The PDK used here is ASAP7 with modified .lib files: the timing, capacitance and power values were changed, while the .lef, .gds and wire RC files are unchanged. All results below are for the modified .lib, and differ from what the original PDK gives.

`config.mk`:
```
export PLATFORM = asap7
export DESIGN_NAME = pipe_stage_reg
export DESIGN_NICKNAME = d
export VERILOG_FILES = /design/src/rtl/pipe_stage_reg.sv
export SDC_FILE = /design/constraint.sdc
export NUM_CORES = 1
export LEC_CHECK = 0
export BC_NLDM_LIB_FILES = /design/modified/asap7sc7p5t_AO_RVT_FF_nldm_211120.lib /design/modified/asap7sc7p5t_INVBUF_RVT_FF_nldm_220122.lib /design/modified/asap7sc7p5t_OA_RVT_FF_nldm_211120.lib /design/modified/asap7sc7p5t_SIMPLE_RVT_FF_nldm_211120.lib /design/modified/asap7sc7p5t_SEQ_RVT_FF_nldm_220123.lib
export BUFFER_PORTS_ARGS = -buffer_cell BUFx4_ASAP7_75t_R
export CAP_MARGIN = 20
export CORE_MARGIN = 1
export CORE_UTILIZATION = 40
export CORNER = BC
export DETAILED_ROUTE_END_ITERATION = 10
export GPL_ROUTABILITY_DRIVEN = 0
export PLACE_DENSITY = 0.79
export SYNTH_ARGS = -nofsm -noshare
export SYNTH_HDL_FRONTEND = slang
export SYNTH_SLANG_ARGS = --single-unit
```
`constraint.sdc`:
```
# times in ps, capacitances in fF
create_clock -name clk -period 720 [get_ports clk]
set_clock_uncertainty 20 [all_clocks]
set_input_delay 72 -clock clk [delete_from_list [all_inputs] [get_ports clk]]
set_output_delay 72 -clock clk [all_outputs]
set_load 0.5 [all_outputs]
```
`src/rtl/pipe_stage_reg.sv`:
```
// pipe_stage_reg: pipeline stage register between decode and execute.
// It carries a control bundle and a datapath payload, with a valid/ready
// handshake, a memory-hit freeze, flush support and a saturating count of
// entries discarded by flush.
// Optional feature macro: PIPE_STAGE_SKID_EN. When defined, the stage holds
// up to two entries and in_ready comes from a register. When undefined, the
// stage holds one entry and in_ready is derived combinationally.
module pipe_stage_reg #(
  parameter int PAYLOAD_W = 70,
  parameter int CTRL_W    = 12,
  parameter int CNT_W     = 8
) (
  input  logic                 clk,
  input  logic                 rst,
  input  logic                 hit,
  input  logic                 flush,
  input  logic                 in_valid,
  output logic                 in_ready,
  input  logic [CTRL_W-1:0]    in_ctrl,
  input  logic [PAYLOAD_W-1:0] in_payload,
  output logic                 out_valid,
  input  logic                 out_ready,
  output logic [CTRL_W-1:0]    out_ctrl,
  output logic [PAYLOAD_W-1:0] out_payload,
  output logic [1:0]           occupancy,
  output logic [CNT_W-1:0]     flush_drops
);

  // Head entry. This is the entry currently presented on out_*.
  logic [CTRL_W-1:0]    headCtrl_q, headCtrl_d;
  logic [PAYLOAD_W-1:0] headPayload_q, headPayload_d;

  // Number of entries held, plus the saturating flush-drop counter.
  logic [1:0]           count_q, count_d;
  logic [CNT_W-1:0]     flushDrops_q, flushDrops_d;

  // Handshake qualifiers. A frozen stage (hit=0) or a flush blocks both sides.
  logic                 acceptEn;
  logic                 releaseEn;
  logic                 headValid;
  logic [CNT_W:0]       dropSum;

`ifdef PIPE_STAGE_SKID_EN
  // Second entry, used only while downstream stalls with the head occupied.
  logic [CTRL_W-1:0]    skidCtrl_q, skidCtrl_d;
  logic [PAYLOAD_W-1:0] skidPayload_q, skidPayload_d;
  // Registered "room available" flag. This keeps out_ready off the
  // in_ready path.
  logic                 space_q;
`endif

  assign headValid = (count_q != 2'd0);
  assign out_valid = headValid;
  assign occupancy = count_q;
  assign flush_drops = flush_drops_w();
  assign out_payload = headPayload_q;

  function automatic logic [CNT_W-1:0] flush_drops_w();
    return flushDrops_q;
  endfunction

  // Mask control while no entry is presented, so a bubble never writes
  // registers or memory and never branches.
  always_comb begin
    out_ctrl = '0;
    if (headValid) begin
      out_ctrl = headCtrl_q;
    end
  end

  // Ready toward upstream. It is held low during reset and while the stage is frozen.
  always_comb begin
`ifdef PIPE_STAGE_SKID_EN
    in_ready = !rst && hit && space_q;
`else
    in_ready = !rst && hit && (!headValid || out_ready);
`endif
  end

  assign acceptEn  = in_valid && in_ready && hit && !flush;
  assign releaseEn = headValid && out_ready && hit && !flush;

  // Saturating add of the pre-flush occupancy into the drop counter.
  always_comb begin
    dropSum      = {1'b0, flushDrops_q} + {{(CNT_W-1){1'b0}}, count_q};
    flushDrops_d = flushDrops_q;
    if (flush) begin
      if (dropSum[CNT_W]) begin
        flushDrops_d = '1;
      end else begin
        flushDrops_d = dropSum[CNT_W-1:0];
      end
    end
  end

  // Next-state for the entry storage and occupancy. A flush empties the
  // stage. Otherwise, accepts and releases move entries in order.
  always_comb begin
    count_d       = count_q;
    headCtrl_d    = headCtrl_q;
    headPayload_d = headPayload_q;
`ifdef PIPE_STAGE_SKID_EN
    skidCtrl_d    = skidCtrl_q;
    skidPayload_d = skidPayload_q;
`endif
    if (flush) begin
      count_d = 2'd0;
    end else begin
`ifdef PIPE_STAGE_SKID_EN
      case (count_q)
        2'd0: begin
          if (acceptEn) begin
            headCtrl_d    = in_ctrl;
            headPayload_d = in_payload;
            count_d       = 2'd1;
          end
        end
        2'd1: begin
          if (acceptEn && releaseEn) begin
            headCtrl_d    = in_ctrl;
            headPayload_d = in_payload;
          end else if (acceptEn) begin
            skidCtrl_d    = in_ctrl;
            skidPayload_d = in_payload;
            count_d       = 2'd2;
          end else if (releaseEn) begin
            count_d = 2'd0;
          end
        end
        2'd2: begin
          if (releaseEn) begin
            headCtrl_d    = skidCtrl_q;
            headPayload_d = skidPayload_q;
            if (acceptEn) begin
              skidCtrl_d    = in_ctrl;
              skidPayload_d = in_payload;
            end else begin
              count_d = 2'd1;
            end
          end
        end
        default: begin
          count_d = 2'd0;
        end
      endcase
`else
      if (acceptEn) begin
        headCtrl_d    = in_ctrl;
        headPayload_d = in_payload;
        count_d       = 2'd1;
      end else if (releaseEn) begin
        count_d = 2'd0;
      end
`endif
    end
  end

  // State registers. Reset overrides hit and flush and clears everything,
  // including the drop counter.
  always_ff @(posedge clk) begin
    if (rst) begin
      count_q       <= 2'd0;
      headCtrl_q    <= '0;
      headPayload_q <= '0;
      flushDrops_q  <= '0;
`ifdef PIPE_STAGE_SKID_EN
      skidCtrl_q    <= '0;
      skidPayload_q <= '0;
      space_q       <= 1'b1;
`endif
    end else begin
      count_q       <= count_d;
      headCtrl_q    <= headCtrl_d;
      headPayload_q <= headPayload_d;
      flushDrops_q  <= flushDrops_d;
`ifdef PIPE_STAGE_SKID_EN
      skidCtrl_q    <= skidCtrl_d;
      skidPayload_q <= skidPayload_d;
      space_q       <= (count_d != 2'd2);
`endif
    end
  end

endmodule

```
`asap7_excerpts/config.mk`:
```
# Some lines of asap7/config.mk
# A value set with ?= is a default, which the design's own settings replace.
export DONT_USE_CELLS          = *x1p*_ASAP7* *xp*_ASAP7*
export DONT_USE_CELLS          += SDF* ICG*
export MIN_ROUTING_LAYER       ?= M2
export MIN_CLK_ROUTING_LAYER   ?= M4
export MAX_ROUTING_LAYER       ?= M7
```
`asap7_excerpts/tech.lef`:
```
# Some lines of asap7/lef/asap7_tech_1x_201209.lef
LAYER M1
  TYPE ROUTING ;
  DIRECTION VERTICAL ;
  PITCH 0.036 ;
  WIDTH 0.018 ;
END M1
LAYER M2
  TYPE ROUTING ;
  DIRECTION HORIZONTAL ;
  WIDTH 0.018 ;
  PITCH 0.045 0.036 ;
END M2
LAYER M3
  TYPE ROUTING ;
  DIRECTION VERTICAL ;
  PITCH 0.036 ;
  WIDTH 0.018 ;
END M3
LAYER M4
  TYPE ROUTING ;
  DIRECTION HORIZONTAL ;
  PITCH 0.048 ;
  WIDTH 0.024 ;
END M4
LAYER M5
  TYPE ROUTING ;
  DIRECTION VERTICAL ;
  PITCH 0.048 ;
  WIDTH 0.024 ;
END M5
LAYER M6
  TYPE ROUTING ;
  DIRECTION HORIZONTAL ;
  PITCH 0.064 ;
  WIDTH 0.032 ;
END M6
LAYER M7
  TYPE ROUTING ;
  DIRECTION VERTICAL ;
  PITCH 0.064 ;
  WIDTH 0.032 ;
  TYPE ROUTING ;
  DIRECTION VERTICAL ;
END M7
# Some lines of asap7/lef/asap7sc7p5t_28_R_1x_220121a.lef
SITE asap7sc7p5t
  CLASS CORE ;
  SIZE 0.054 BY 0.270 ;
END asap7sc7p5t
```
`asap7_excerpts/setRC.tcl`:
```
# Some lines of asap7/setRC.tcl
# Resistance in kohm and capacitance in fF, per um of wire. Final timing uses extracted values instead.
set_layer_rc -layer M2 -resistance 4.62311E-02 -capacitance 1.84542E-01
set_layer_rc -layer M3 -resistance 3.63251E-02 -capacitance 1.53955E-01
set_layer_rc -layer M4 -resistance 2.03083E-02 -capacitance 1.89434E-01
set_layer_rc -layer M5 -resistance 1.93005E-02 -capacitance 1.71593E-01
set_layer_rc -layer M6 -resistance 1.18619E-02 -capacitance 1.76146E-01
set_layer_rc -layer M7 -resistance 1.25311E-02 -capacitance 1.47030E-01
set_wire_rc -signal -resistance 3.23151E-02 -capacitance 1.73323E-01
set_wire_rc -clock -resistance 5.13971E-02 -capacitance 1.44549E-01
```
`asap7_excerpts/modified/cells.lib`:
```
/* modified .lib (not the original values) */
/* Excerpt of the modified library that the flow read. Cells: for some kinds of gate, the type with
   the most instances after synthesis of the first run. Some cells of the worst setup path after
   layout of the first run are included. Some of that path's arcs have their delay table, with only
   the index points near the path's slews and loads. Where several tables fit an arc's edges, the
   slowest sets its delay; tables that set no delay on this path are left out. Further tables are
   examples, with their first few index points only. All files have the units and conditions of the
   first. Everything else is left out. */
/* /design/modified/asap7sc7p5t_AO_RVT_FF_nldm_211120.lib (modified) */
library (asap7sc7p5t_AO_RVT_FF_nldm_211120) {
  delay_model : table_lookup;
  capacitive_load_unit (1,ff);
  leakage_power_unit : "1pW";
  time_unit : "1ps";
  voltage_unit : "1V";
  nom_voltage : 0.77;
  lu_table_template (delay_template_7x7_x1) {
    variable_1 : input_net_transition;
    variable_2 : total_output_net_capacitance;
  }
  cell (AO21x1_ASAP7_75t_R) {
    area : 0.08748;
    leakage_power () {
      value : 85.2957;
    }
    pin (Y) {
      direction : output;
      function : "(A1 * A2) + (B)";
      timing () {
        related_pin : "A1";
        timing_sense : positive_unate;
        timing_type : combinational;
        cell_rise (delay_template_7x7_x1) {
          index_1 ("5, 10");
          index_2 ("0.72, 1.44");
          values ( \
            "15.751, 18.6568", \
            "16.8726, 19.783" \
          );
        }
      }
    }
    pin (A1) {
      direction : input;
      capacitance : 0.638608;
      rise_capacitance : 0.638608;
      fall_capacitance : 0.629945;
    }
    pin (A2) {
      direction : input;
      capacitance : 0.653198;
      rise_capacitance : 0.653198;
      fall_capacitance : 0.653021;
    }
    pin (B) {
      direction : input;
      capacitance : 0.653497;
      rise_capacitance : 0.645623;
      fall_capacitance : 0.653497;
    }
  }
}
/* /design/modified/asap7sc7p5t_INVBUF_RVT_FF_nldm_220122.lib (modified) */
library (asap7sc7p5t_INVBUF_RVT_FF_nldm_211120) {
  lu_table_template (delay_template_7x7_x1) {
    variable_1 : input_net_transition;
    variable_2 : total_output_net_capacitance;
  }
  power_lut_template (power_template_7x7_x1) {
    variable_1 : input_transition_time;
    variable_2 : total_output_net_capacitance;
  }
  cell (BUFx12f_ASAP7_75t_R) {
    area : 0.26244;
    leakage_power () {
      value : 287.023;
    }
    pin (Y) {
      direction : output;
      function : "A";
    }
    pin (A) {
      direction : input;
      capacitance : 2.05538;
      rise_capacitance : 2.05538;
      fall_capacitance : 2.05156;
    }
  }
  cell (BUFx6f_ASAP7_75t_R) {
    area : 0.1458;
    pin (Y) {
      direction : output;
      function : "A";
      timing () {
        related_pin : "A";
        timing_sense : positive_unate;
        timing_type : combinational;
        cell_fall (delay_template_7x7_x1) {
          index_1 ("160, 320");
          index_2 ("46.08, 92.16");
          values ( \
            "101.655, 134.705", \
            "126.979, 160.159" \
          );
        }
      }
    }
    pin (A) {
      direction : input;
      capacitance : 1.0532;
      rise_capacitance : 1.0532;
      fall_capacitance : 1.0504;
    }
  }
  cell (INVx1_ASAP7_75t_R) {
    area : 0.04374;
    leakage_power () {
      value : 21.5267;
    }
    pin (Y) {
      direction : output;
      function : "!A";
      timing () {
        related_pin : "A";
        timing_sense : negative_unate;
        timing_type : combinational;
        cell_rise (delay_template_7x7_x1) {
          index_1 ("5, 10");
          index_2 ("0.72, 1.44");
          values ( \
            "5.71435, 7.88715", \
            "7.34051, 9.73738" \
          );
        }
      }
      internal_power () {
        related_pin : "A";
        rise_power (power_template_7x7_x1) {
          index_1 ("5, 10, 20");
          index_2 ("0.72, 1.44");
          values ( \
            "0.185776, 0.191332", \
            "0.17887, 0.182214", \
            "0.181282, 0.182589" \
          );
        }
      }
    }
    pin (A) {
      direction : input;
      capacitance : 0.663205;
      rise_capacitance : 0.663168;
      fall_capacitance : 0.663205;
    }
  }
}
/* /design/modified/asap7sc7p5t_OA_RVT_FF_nldm_211120.lib (modified) */
library (asap7sc7p5t_OA_RVT_FF_nldm_211120) {
  lu_table_template (delay_template_7x7_x1) {
    variable_1 : input_net_transition;
    variable_2 : total_output_net_capacitance;
  }
  power_lut_template (power_template_7x7_x1) {
    variable_1 : input_transition_time;
    variable_2 : total_output_net_capacitance;
  }
  cell (OAI21x1_ASAP7_75t_R) {
    area : 0.11664;
    leakage_power () {
      value : 84.2486;
    }
    pin (Y) {
      direction : output;
      function : "(!A1 * !A2) + (!B)";
      timing () {
        related_pin : "B";
        timing_sense : negative_unate;
        timing_type : combinational;
        when : "(!A1 * A2)";
        cell_rise (delay_template_7x7_x1) {
          index_1 ("80, 160, 320");
          index_2 ("0.72, 1.44, 2.88");
          values ( \
            "17.4343, 21.6262, 28.4101", \
            "23.6535, 29.1618, 38.2927", \
            "32.4009, 39.6309, 51.6578" \
          );
        }
      }
      internal_power () {
        related_pin : "B";
        when : "(!A1 * A2)";
        rise_power (power_template_7x7_x1) {
          index_1 ("5, 10");
          index_2 ("0.72, 1.44");
          values ( \
            "0.479714, 0.48899", \
            "0.468601, 0.474198" \
          );
        }
      }
    }
    pin (A1) {
      direction : input;
      capacitance : 1.35074;
      rise_capacitance : 1.35074;
      fall_capacitance : 1.33516;
    }
    pin (A2) {
      direction : input;
      capacitance : 1.17602;
      rise_capacitance : 1.17459;
      fall_capacitance : 1.17602;
    }
    pin (B) {
      direction : input;
      capacitance : 1.50299;
      rise_capacitance : 1.50231;
      fall_capacitance : 1.50299;
    }
  }
}
/* /design/modified/asap7sc7p5t_SIMPLE_RVT_FF_nldm_211120.lib (modified) */
library (asap7sc7p5t_SIMPLE_RVT_FF_nldm_250407) {
  lu_table_template (delay_template_7x7) {
    variable_1 : input_net_transition;
    variable_2 : total_output_net_capacitance;
  }
  cell (AND4x1_ASAP7_75t_R) {
    area : 0.10206;
    cell_leakage_power : 60.2405;
    leakage_power () {
      value : 60.2405;
    }
    pin (Y) {
      direction : output;
      function : "(A * B * C * D)";
      timing () {
        related_pin : "A";
        timing_sense : positive_unate;
        timing_type : combinational;
        cell_rise (delay_template_7x7) {
          index_1 ("5, 10, 20");
          index_2 ("0.72, 1.44");
          values ( \
            "37.8783, 43.62", \
            "40.1819, 45.921", \
            "45.3384, 51.0515" \
          );
        }
      }
    }
    pin (A) {
      direction : input;
      capacitance : 0.789108;
      rise_capacitance : 0.787666;
      fall_capacitance : 0.789108;
    }
    pin (B) {
      direction : input;
      capacitance : 0.736631;
      rise_capacitance : 0.736631;
      fall_capacitance : 0.723979;
    }
    pin (C) {
      direction : input;
      capacitance : 0.734533;
      rise_capacitance : 0.734533;
      fall_capacitance : 0.720758;
    }
    pin (D) {
      direction : input;
      capacitance : 0.756067;
      rise_capacitance : 0.756067;
      fall_capacitance : 0.741418;
    }
  }
  cell (NAND2x1_ASAP7_75t_R) {
    area : 0.08748;
    cell_leakage_power : 49.6555;
    leakage_power () {
      value : 49.6555;
    }
    pin (Y) {
      direction : output;
      function : "(!A) + (!B)";
      timing () {
        related_pin : "A";
        timing_sense : negative_unate;
        timing_type : combinational;
        cell_rise (delay_template_7x7) {
          index_1 ("5, 10, 20");
          index_2 ("0.72, 1.44");
          values ( \
            "10.159, 12.7819", \
            "12.3061, 14.9447", \
            "16.1055, 19.2451" \
          );
        }
      }
    }
    pin (A) {
      direction : input;
      capacitance : 1.21925;
      rise_capacitance : 1.21925;
      fall_capacitance : 1.1812;
    }
    pin (B) {
      direction : input;
      capacitance : 1.22102;
      rise_capacitance : 1.2192;
      fall_capacitance : 1.22102;
    }
  }
  cell (NOR2x1_ASAP7_75t_R) {
    area : 0.08748;
    cell_leakage_power : 40.3682;
    leakage_power () {
      value : 40.3682;
    }
    pin (Y) {
      direction : output;
      function : "(!A * !B)";
      timing () {
        related_pin : "A";
        timing_sense : negative_unate;
        timing_type : combinational;
        cell_fall (delay_template_7x7) {
          index_1 ("40, 80, 160");
          index_2 ("0.72, 1.44");
          values ( \
            "18.1587, 22.0967", \
            "23.6611, 28.7202", \
            "31.2273, 37.7642" \
          );
        }
      }
    }
    pin (A) {
      direction : input;
      capacitance : 1.26375;
      rise_capacitance : 1.22119;
      fall_capacitance : 1.26375;
    }
    pin (B) {
      direction : input;
      capacitance : 1.28086;
      rise_capacitance : 1.28086;
      fall_capacitance : 1.27859;
    }
  }
  cell (OR4x2_ASAP7_75t_R) {
    area : 0.11664;
    pin (Y) {
      direction : output;
      function : "(A) + (B) + (C) + (D)";
      timing () {
        related_pin : "C";
        timing_sense : positive_unate;
        timing_type : combinational;
        cell_fall (delay_template_7x7) {
          index_1 ("20, 40, 80");
          index_2 ("46.08, 92.16");
          values ( \
            "132.336, 208.585", \
            "137.17, 213.422", \
            "145.858, 222.119" \
          );
        }
      }
    }
    pin (A) {
      direction : input;
      capacitance : 0.610966;
      rise_capacitance : 0.610966;
      fall_capacitance : 0.609899;
    }
    pin (B) {
      direction : input;
      capacitance : 0.570992;
      rise_capacitance : 0.560114;
      fall_capacitance : 0.570992;
    }
    pin (C) {
      direction : input;
      capacitance : 0.568865;
      rise_capacitance : 0.557523;
      fall_capacitance : 0.568865;
    }
    pin (D) {
      direction : input;
      capacitance : 0.585635;
      rise_capacitance : 0.572892;
      fall_capacitance : 0.585635;
    }
  }
  cell (OR5x1_ASAP7_75t_R) {
    area : 0.11664;
    cell_leakage_power : 30.2509;
    leakage_power () {
      value : 30.2509;
    }
    pin (Y) {
      direction : output;
      function : "(A) + (B) + (C) + (D) + (E)";
    }
    pin (A) {
      direction : input;
      capacitance : 0.527626;
      rise_capacitance : 0.527626;
      fall_capacitance : 0.525855;
    }
    pin (B) {
      direction : input;
      capacitance : 0.485905;
      rise_capacitance : 0.475308;
      fall_capacitance : 0.485905;
    }
    pin (C) {
      direction : input;
      capacitance : 0.484041;
      rise_capacitance : 0.47293;
      fall_capacitance : 0.484041;
    }
    pin (D) {
      direction : input;
      capacitance : 0.484418;
      rise_capacitance : 0.472445;
      fall_capacitance : 0.484418;
    }
    pin (E) {
      direction : input;
      capacitance : 0.522334;
      rise_capacitance : 0.509597;
      fall_capacitance : 0.522334;
    }
  }
  cell (TIELOx1_ASAP7_75t_R) {
    area : 0.04374;
    cell_leakage_power : 1.1918;
    leakage_power () {
      value : 1.1918;
    }
    pin (L) {
      direction : output;
      function : "0";
    }
  }
}
/* /design/modified/asap7sc7p5t_SEQ_RVT_FF_nldm_220123.lib (modified) */
library (asap7sc7p5t_SEQ_RVT_FF_nldm_220123) {
  lu_table_template (delay_template_7x7) {
    variable_1 : input_net_transition;
    variable_2 : total_output_net_capacitance;
  }
  power_lut_template (passive_power_template_7x1) {
    variable_1 : input_transition_time;
  }
  cell (DFFHQNx1_ASAP7_75t_R) {
    area : 0.2916;
    leakage_power () {
      value : 119.051;
    }
    pin (QN) {
      direction : output;
      function : "IQN";
      timing () {
        related_pin : "CLK";
        timing_sense : non_unate;
        timing_type : rising_edge;
        cell_rise (delay_template_7x7) {
          index_1 ("20, 40, 80");
          index_2 ("0.72, 1.44, 2.88");
          values ( \
            "71.2364, 77.503, 87.7409", \
            "78.2033, 84.4814, 94.7157", \
            "87.2722, 93.5499, 103.786" \
          );
        }
      }
    }
    pin (CLK) {
      direction : input;
      capacitance : 0.485469;
      rise_capacitance : 0.481228;
      fall_capacitance : 0.485469;
      internal_power () {
        when : "(!D * !QN)";
        fall_power (passive_power_template_7x1) {
          index_1 ("5, 10, 20");
          values ( \
            "0.715339, 0.709565, 0.704426" \
          );
        }
      }
    }
    pin (D) {
      direction : input;
      capacitance : 0.577855;
      rise_capacitance : 0.577855;
      fall_capacitance : 0.575908;
    }
    ff (IQN,IQNN) {
      clocked_on : "CLK";
      next_state : "!D";
    }
  }
}
```
The following results are with the modified .lib, not the original.
The excerpt's cells in the synthesized netlist of the first run:

Instances and area
* DFFHQNx1: count 91, area of all instances 26.536 µm²
* OAI21x1: count 83, area of all instances 9.681 µm²
* INVx1: count 81, area of all instances 3.543 µm²
* NOR2x1: count 18, area of all instances 1.575 µm²
* BUFx12f: count 9, area of all instances 2.362 µm²
* NAND2x1: count 4, area of all instances 0.350 µm²
* AO21x1: count 3, area of all instances 0.262 µm²
* BUFx6f: count 2, area of all instances 0.292 µm²
* OR5x1: count 2, area of all instances 0.233 µm²
* AND4x1: count 2, area of all instances 0.204 µm²
* TIELOx1: count 1, area of all instances 0.044 µm²
* types not in the excerpt (12): count 121, area of all instances 12.335 µm²
* total: count 417, area of all instances 57.416 µm²

Slew, load and delay along the final worst setup path of the first run:

With extracted wires. A load is pins plus wire; the timer also models wire resistance, so a delay can differ from the table's value at that load.

* kind: flip-flop to flip-flop
* launch clock arrival: 89.8 ps

Arcs
* DFFHQNx1: arc CLK to QN, transitions rise to rise, wire delay to the input 0.0 ps, input slew 34.2 ps, fanout 1, output load 0.56 fF, cell delay 74.8 ps, output arrival 164.5 ps
* BUFx3: arc A to Y, transitions rise to rise, wire delay to the input 0.0 ps, input slew 21.2 ps, fanout 18, output load 21.32 fF, cell delay 58.7 ps, output arrival 223.3 ps
* NOR2x1: arc A to Y, transitions rise to fall, wire delay to the input 4.9 ps, input slew 91.3 ps, fanout 1, output load 0.61 fF, cell delay 23.9 ps, output arrival 252.1 ps
* OR4x2: arc C to Y, transitions fall to fall, wire delay to the input 0.0 ps, input slew 27.1 ps, fanout 41, output load 48.82 fF, cell delay 133.3 ps, output arrival 385.5 ps
* BUFx6f: arc A to Y, transitions fall to fall, wire delay to the input 10.5 ps, input slew 198.1 ps, fanout 57, output load 69.22 fF, cell delay 115.9 ps, output arrival 511.8 ps
* OAI21x1: arc B to Y, transitions fall to rise, wire delay to the input 20.6 ps, input slew 144.1 ps, fanout 1, output load 0.77 fF, cell delay 22.8 ps, output arrival 555.1 ps
* OA21x2: arc B to Y, transitions rise to rise, wire delay to the input 0.1 ps, input slew 34.6 ps, fanout 1, output load 0.85 fF, cell delay 26.2 ps, output arrival 581.4 ps

* data arrival time: 581.5 ps
* data required time: 773.1 ps
* path slack: 191.6 ps

The following results are with the modified .lib, not the original.
==> impl_metrics.ini, run 1 <==
[layout]
stdcell_count = 759
fin_util_pct = 58.25
fin_area_um2 = 82.58
n_antenna_cell = 0
drive_gt1_share_pct = 56.48
synthToLayoutAreaGrowth_pct = 43.83
nNetsFinal = 754

[yosys]
ys_warn_count = 1
syn_area_per_cell_um2 = 0.1377
synthCells = 417
ys_types = 23
synthesis.nets = 505
ys_seq_elements = 91
synth_area_um2 = 57.42
synth_seq_area_share_pct = 46.22

[route]
drt_iter0_drc = 80
routed_wirelength_mm = 1.238
drc = 0
via_count = 4467
drtAntennaViolNets = 0
via_per_inst = 5.885
wire_per_inst_um = 1.631
dr.pass1.iters = 2

[pwr]
ir_worst_vdd_mv = 1.198
p_total_mw = 0.4064
leakagePower_nw = 37.05
power_density_nw_per_um2 = 4921

[worst_setup_path]
critPathArrivalTime_ps = 582
worstPathRequired_ps = 773
end_kind = flop
critPathKind = flop to flop
startpoint_type = flop
crit_chain = BUFx3 -> NOR2x1 -> OR4x2 -> BUFx6f -> OAI21x1 -> OA21x2
worst-path-max-fanout = 57
critPathMaxStageDelay_ps = 133
crit_slowest_cell = OR4x2

[clocking]
clock-sinks = 91
clock_latency_ps = 91
cts_max_level = 3
cts_setup_buffers = 0
cts_tree = done
root_buffer = BUFx4
cts_buffers = 9
cts_buffer_depth = 2
cts.clk_slew.worst_paths_ps = 34

[timing]
rsz0062_at_grt = no
fin_crit_sh_pct = 73.39
slew_headroom_pct = 28.76
slew_viol_final = 0
setup_tns_ps = 0
setup_violations = 0
hold_viol_final = 0
min_period_ps = 528.4
tightest_slew_ps = 228.0
max_freq_ghz = 1.893

[placed_design]
post-dp-hpwl_um = 909.1
portBuffers = 180
place_area_um2 = 74.24
post-place-cells = 656

[global_routing]
grt_usage_pct = 7.895
grt_pass1_vias = 4451
grt_pass1_wl_mm = 1.975
grt_max_degree = 87
grt_overflow = 0

[worst_hold_path]
hold_class = input port to flop

[outcome]
outcome = finished, final reports clean

[floorplanning]
io_pins = 182
fp.coreArea_um2 = 141.8
die_h_um = 13.98
initial_core_util_pct = 40.50
die_area_um2 = 195.4
die_w_um = 13.98
rows = 44

[job]
drv_cap = 0
[where the power goes]
group | internal, mW | total (mW) | switching, mW | leakage, nW
combinational | 0.0632 | 0.0892 | 0.0260 | 24.7
clock | 0.0477 | 0.109 | 0.0608 | 0.630
sequential | 0.200 | 0.209 | 0.00883 | 11.7
[area by class of cell]
class / instances / area, um2
Fill cell: 640 / 59.19
Sequential cell: 91 / 26.54
Multi-Input combinational cell: 210 / 22.57
Tap cell: 88 / 2.566
Inverter: 81 / 3.543
Timing Repair Buffer: 272 / 25.82
Clock inverter: 5 / 0.3353
Tie cell: 1 / 0.04374
Clock buffer: 11 / 1.166
[cells in the final DEF, fill, tap and decap left out, types with 2 or more instances in the layout]
cell	n
BUFx4	190
DFFHQNx1	91
BUFx2	85
OAI21x1	83
OA21x2	83
INVx1	81
NOR2x1	18
OA211x2	5
NAND2x1	4
BUFx6f	4
AO21x1	3
INVx2	3
OR5x1	2
OR3x1	2
AND4x1	2
AOI211x1	2
OR2x2	2
BUFx3	2
BUFx16f	2
[state kept, by name, indices dropped and copies added, names as in the netlist]
signal / count
flush_drops: 8
headCtrl_q: 12
occupancy: 1
out_payload: 70
[worst paths after layout]
kind | from | to | slack, ps | cells after the start
setup / recovery | occupancy[0] | out_payload[18] | 192 | 6
setup reg to reg | occupancy[0] | out_payload[18] | 192 | 6
hold / removal | in_payload[47] | out_payload[47] | 8 | 3
hold reg to reg | out_payload[32] | out_payload[32] | 63 | 2
[cells by family after synthesis]
kind of cell           count (synthesis)  share of synthesized area (%)
buffers and inverters                115                          14.42
DFF                                   91                          46.22
other                                  1                        0.07618
AOI/OAI and AO/OA                    177                          34.05
and+or+nand+nor                       33                          5.231
[critical path, delay by kind of cell, from the launching register on]
family,cells,cell delay [ps]
buffers and inverters,2,175
AOI/OAI and AO/OA,2,49
DFF,1,75
and+or+nand+nor,2,157
[routing by layer]
layer	up-vias	routed length [um]	global-route usage [%]	part of all wire [%]
M7	-	0	0	0
M6	0	0	0	0
M5	0	93	4.372	7.5
M4	106	150	4.187	12
M3	274	548	14.62	44
M2	2249	445	15.75	36
M1	1838	-	-	-
[repair_timing]
item	in CTS	in global routing
hold buffers	84	1
hold endpoints to repair	83	1
gates resized for setup	0	0
[through the flow]
stage	worst slack [ps]	hold WS [ps]
2_1_floorplan	397.3	54.42
3_3_place_gp	209.7	57.78
3_5_place_dp	205.5	59.08
4_1_cts	200.4	3.296
5_1_grt	177.0	0.006675
6_report	191.6	7.590
[Yosys cell counts]
| master | n | area (um2) |
|---|---|---|
| INVx1 | 81 | 3.543 |
| AO21x1 | 3 | 0.2624 |
| NAND2x1 | 4 | 0.3499 |
| OR4x1 | 2 | 0.2041 |
| BUFx6f | 2 | 0.2916 |
| BUFx2 | 7 | 0.5103 |
| TIELOx1 | 1 | 0.04374 |
| AND4x1 | 2 | 0.2041 |
| BUFx4 | 2 | 0.2041 |
| OA211x2 | 5 | 0.5832 |
| AOI221x1 | 1 | 0.2041 |
| OR2x2 | 2 | 0.1750 |
| BUFx5 | 5 | 0.5832 |
| BUFx3 | 9 | 0.7873 |
| OR5x1 | 2 | 0.2333 |
| OA21x2 | 83 | 8.471 |
| OR3x1 | 2 | 0.1750 |
| DFFHQNx1 | 91 | 26.54 |
| AOI211x1 | 2 | 0.3499 |
| AND3x1 | 1 | 0.08748 |
| BUFx12f | 9 | 2.362 |
| OAI21x1 | 83 | 9.681 |
| NOR2x1 | 18 | 1.575 |
Note: power is estimated with default switching activity, not from simulation.
==> run 2, diff against run 1 <==
==> constraint.sdc (replaced) <==
# times in ps, capacitances in fF
create_clock -name clk -period 540 [get_ports clk]
set_clock_uncertainty 20 [all_clocks]
set_input_delay 54 -clock clk [delete_from_list [all_inputs] [get_ports clk]]
set_output_delay 54 -clock clk [all_outputs]
set_load 0.5 [all_outputs]
The following results are with the modified .lib, not the original.
==> run 2 against run 1 <==
Worst setup slack lost 48 ps. Power grew 42%. Worst hold slack lost 1.3 ps. Highest routed layer unchanged. First-iteration DRC count shrank 40%. Sequential share of layout area shrank 2.5 points. Count of clock-buffer cells in the layout grew 4. Sequential cell count is the same. Largest power group unchanged.
==> impl_metrics.ini, run 2 (same netlist as run 1, synthesis figures left out) <==
[placed_design]
dp_slack_ps = 137.3
portBuffers = 180
post-dp-hpwl_um = 985.6

[layout]
final_common_cell = BUFx4
synthToLayoutAreaGrowth_pct = 56.17
largest_register_ffs = 70
drive_gt1_share_pct = 62.03
seqCellArea_um2 = 26.54
nNetsFinal = 852
most-common-layout-cells = BUFx4 (191), BUFx2 (177), DFFHQNx1 (91)
multi_input_area_um2 = 22.57
n_antenna_cell = 0
fillers = 572

[route]
wl_m2_um = 489
drtAntennaViolNets = 0
drt_iter0_drc = 48
wire_per_inst_um = 1.704
via_count = 5043
m3_length_um = 723
dr.pass1.iters = 2
routed_wirelength_mm = 1.460
drc = 0
dr_wl_m4_um = 156
via_per_inst = 5.884
dr.max_layer_used = M5

[global_routing]
grt_usage_pct = 8.864
grt_overflow = 0
grt_pass1_vias = 4886
grt_pass1_wl_mm = 2.233
grt_max_degree = 39

[clocking]
cts.clk_slew.worst_paths_ps = 33
clock-sinks = 91
cts_buffer_depth = 2
cts_tree = done
clock_latency_ps = 90
cts_max_level = 3
root_buffer = BUFx4
cts_buffers = 9
post_cts_resized = 0

[floorplanning]
fp.coreArea_um2 = 141.8
die_area_um2 = 195.4
die_w_um = 13.98
io_pins = 182
die_h_um = 13.98
rows = 44
initial_core_util_pct = 40.50

[timing]
slew_headroom_pct = 27.66
finalWorstSetupSlack_ps = 143.2
rsz0062_at_grt = no
min_period_ps = 396.8
max_freq_ghz = 2.520
setup_tns_ps = 0
fin_crit_sh_pct = 73.48
hold_viol_final = 0
tightest_slew_ps = 231.5
hold_slack_ps = 6.265
setup_violations = 0
slew_viol_final = 0

[worst_setup_path]
critPathMaxStageDelay_ps = 83
startpoint_type = flop
worst-path-max-fanout = 17
critPathKind = flop to primary output
end_kind = primary output
worstPathRequired_ps = 466
crit_slowest_cell = DFFHQNx1
critPathArrivalTime_ps = 323
crit_chain = BUFx3 -> OA211x2 -> BUFx4

[pwr]
ir_worst_vdd_mv = 1.718
power_density_nw_per_um2 = 6416
leakagePower_nw = 39.79

[outcome]
outcome = finished, final reports clean

[worst_hold_path]
hold_class = input port to flop

[job]
drv_cap = 0
==> run 2: changes by cell type in the layout (fill, tap and decap cells not counted), sizes merged <==
cell  change
BUF     +102
INV       -4
==> run 2: path summary, 6_finish.rpt <==
check | start | endpoint | slack, ps | cells after the start
worst min register to register | flush_drops[2] | flush_drops[2] | 63 | 1
worst max-delay path | occupancy[0] | in_ready | 143 | 3
worst min-delay path | in_valid | occupancy[0] | 6 | 4
worst max register to register | occupancy[0] | out_payload[22] | 148 | 6
==> run 2: per-stage QoR <==
step	total power [mW]	cells	cell area [um2]	utilization, %
after CTS	0.5690	817	86.75	61.19
final	0.5753	857	89.67	63.25
after global routing	0.5897	857	89.67	63.25
after global placement	0.3878	664	75.00	52.90
after detailed placement	0.3893	664	75.00	52.90
after floorplan	0.3385	417	57.42	-
==> run 2: layout make-up <==
type	instances	share of cell area (%)
Timing Repair Buffer	370	36.41
Clock inverter	1	0.06504
Clock buffer	15	1.902
Sequential cell	91	29.59
Multi-Input combinational cell	210	25.17
Inverter	81	3.951
Tap cell	88	2.862
Tie cell	1	0.04878
==> run 2: worst max-delay path, delay by kind of cell, from the launching register on <==
kind,cells,cell delay (ps)
AO/OA/AOI/OAI,1,45
flip-flops,1,83
buffers and inverters,2,103
==> run 2: per-layer routing <==
metal	track usage, %	up-vias
M7	0	-
M6	0	0
M5	3.988	0
M4	4.269	108
M3	17.90	330
M2	17.11	2571
M1	-	2034
==> run 2: timing repair <==
item,4_1_cts,5_1_grt
hold buffers,137,40
endpoints found under the hold margin,83,19
setup buffers,0,0
==> run 2: power by group <==
| part | internal [mW] | total [mW] | switching, mW |
|---|---|---|---|
| clock network | 0.0863 | 0.165 | 0.0785 |
| registers | 0.266 | 0.278 | 0.0121 |
| logic | 0.0930 | 0.132 | 0.0390 |
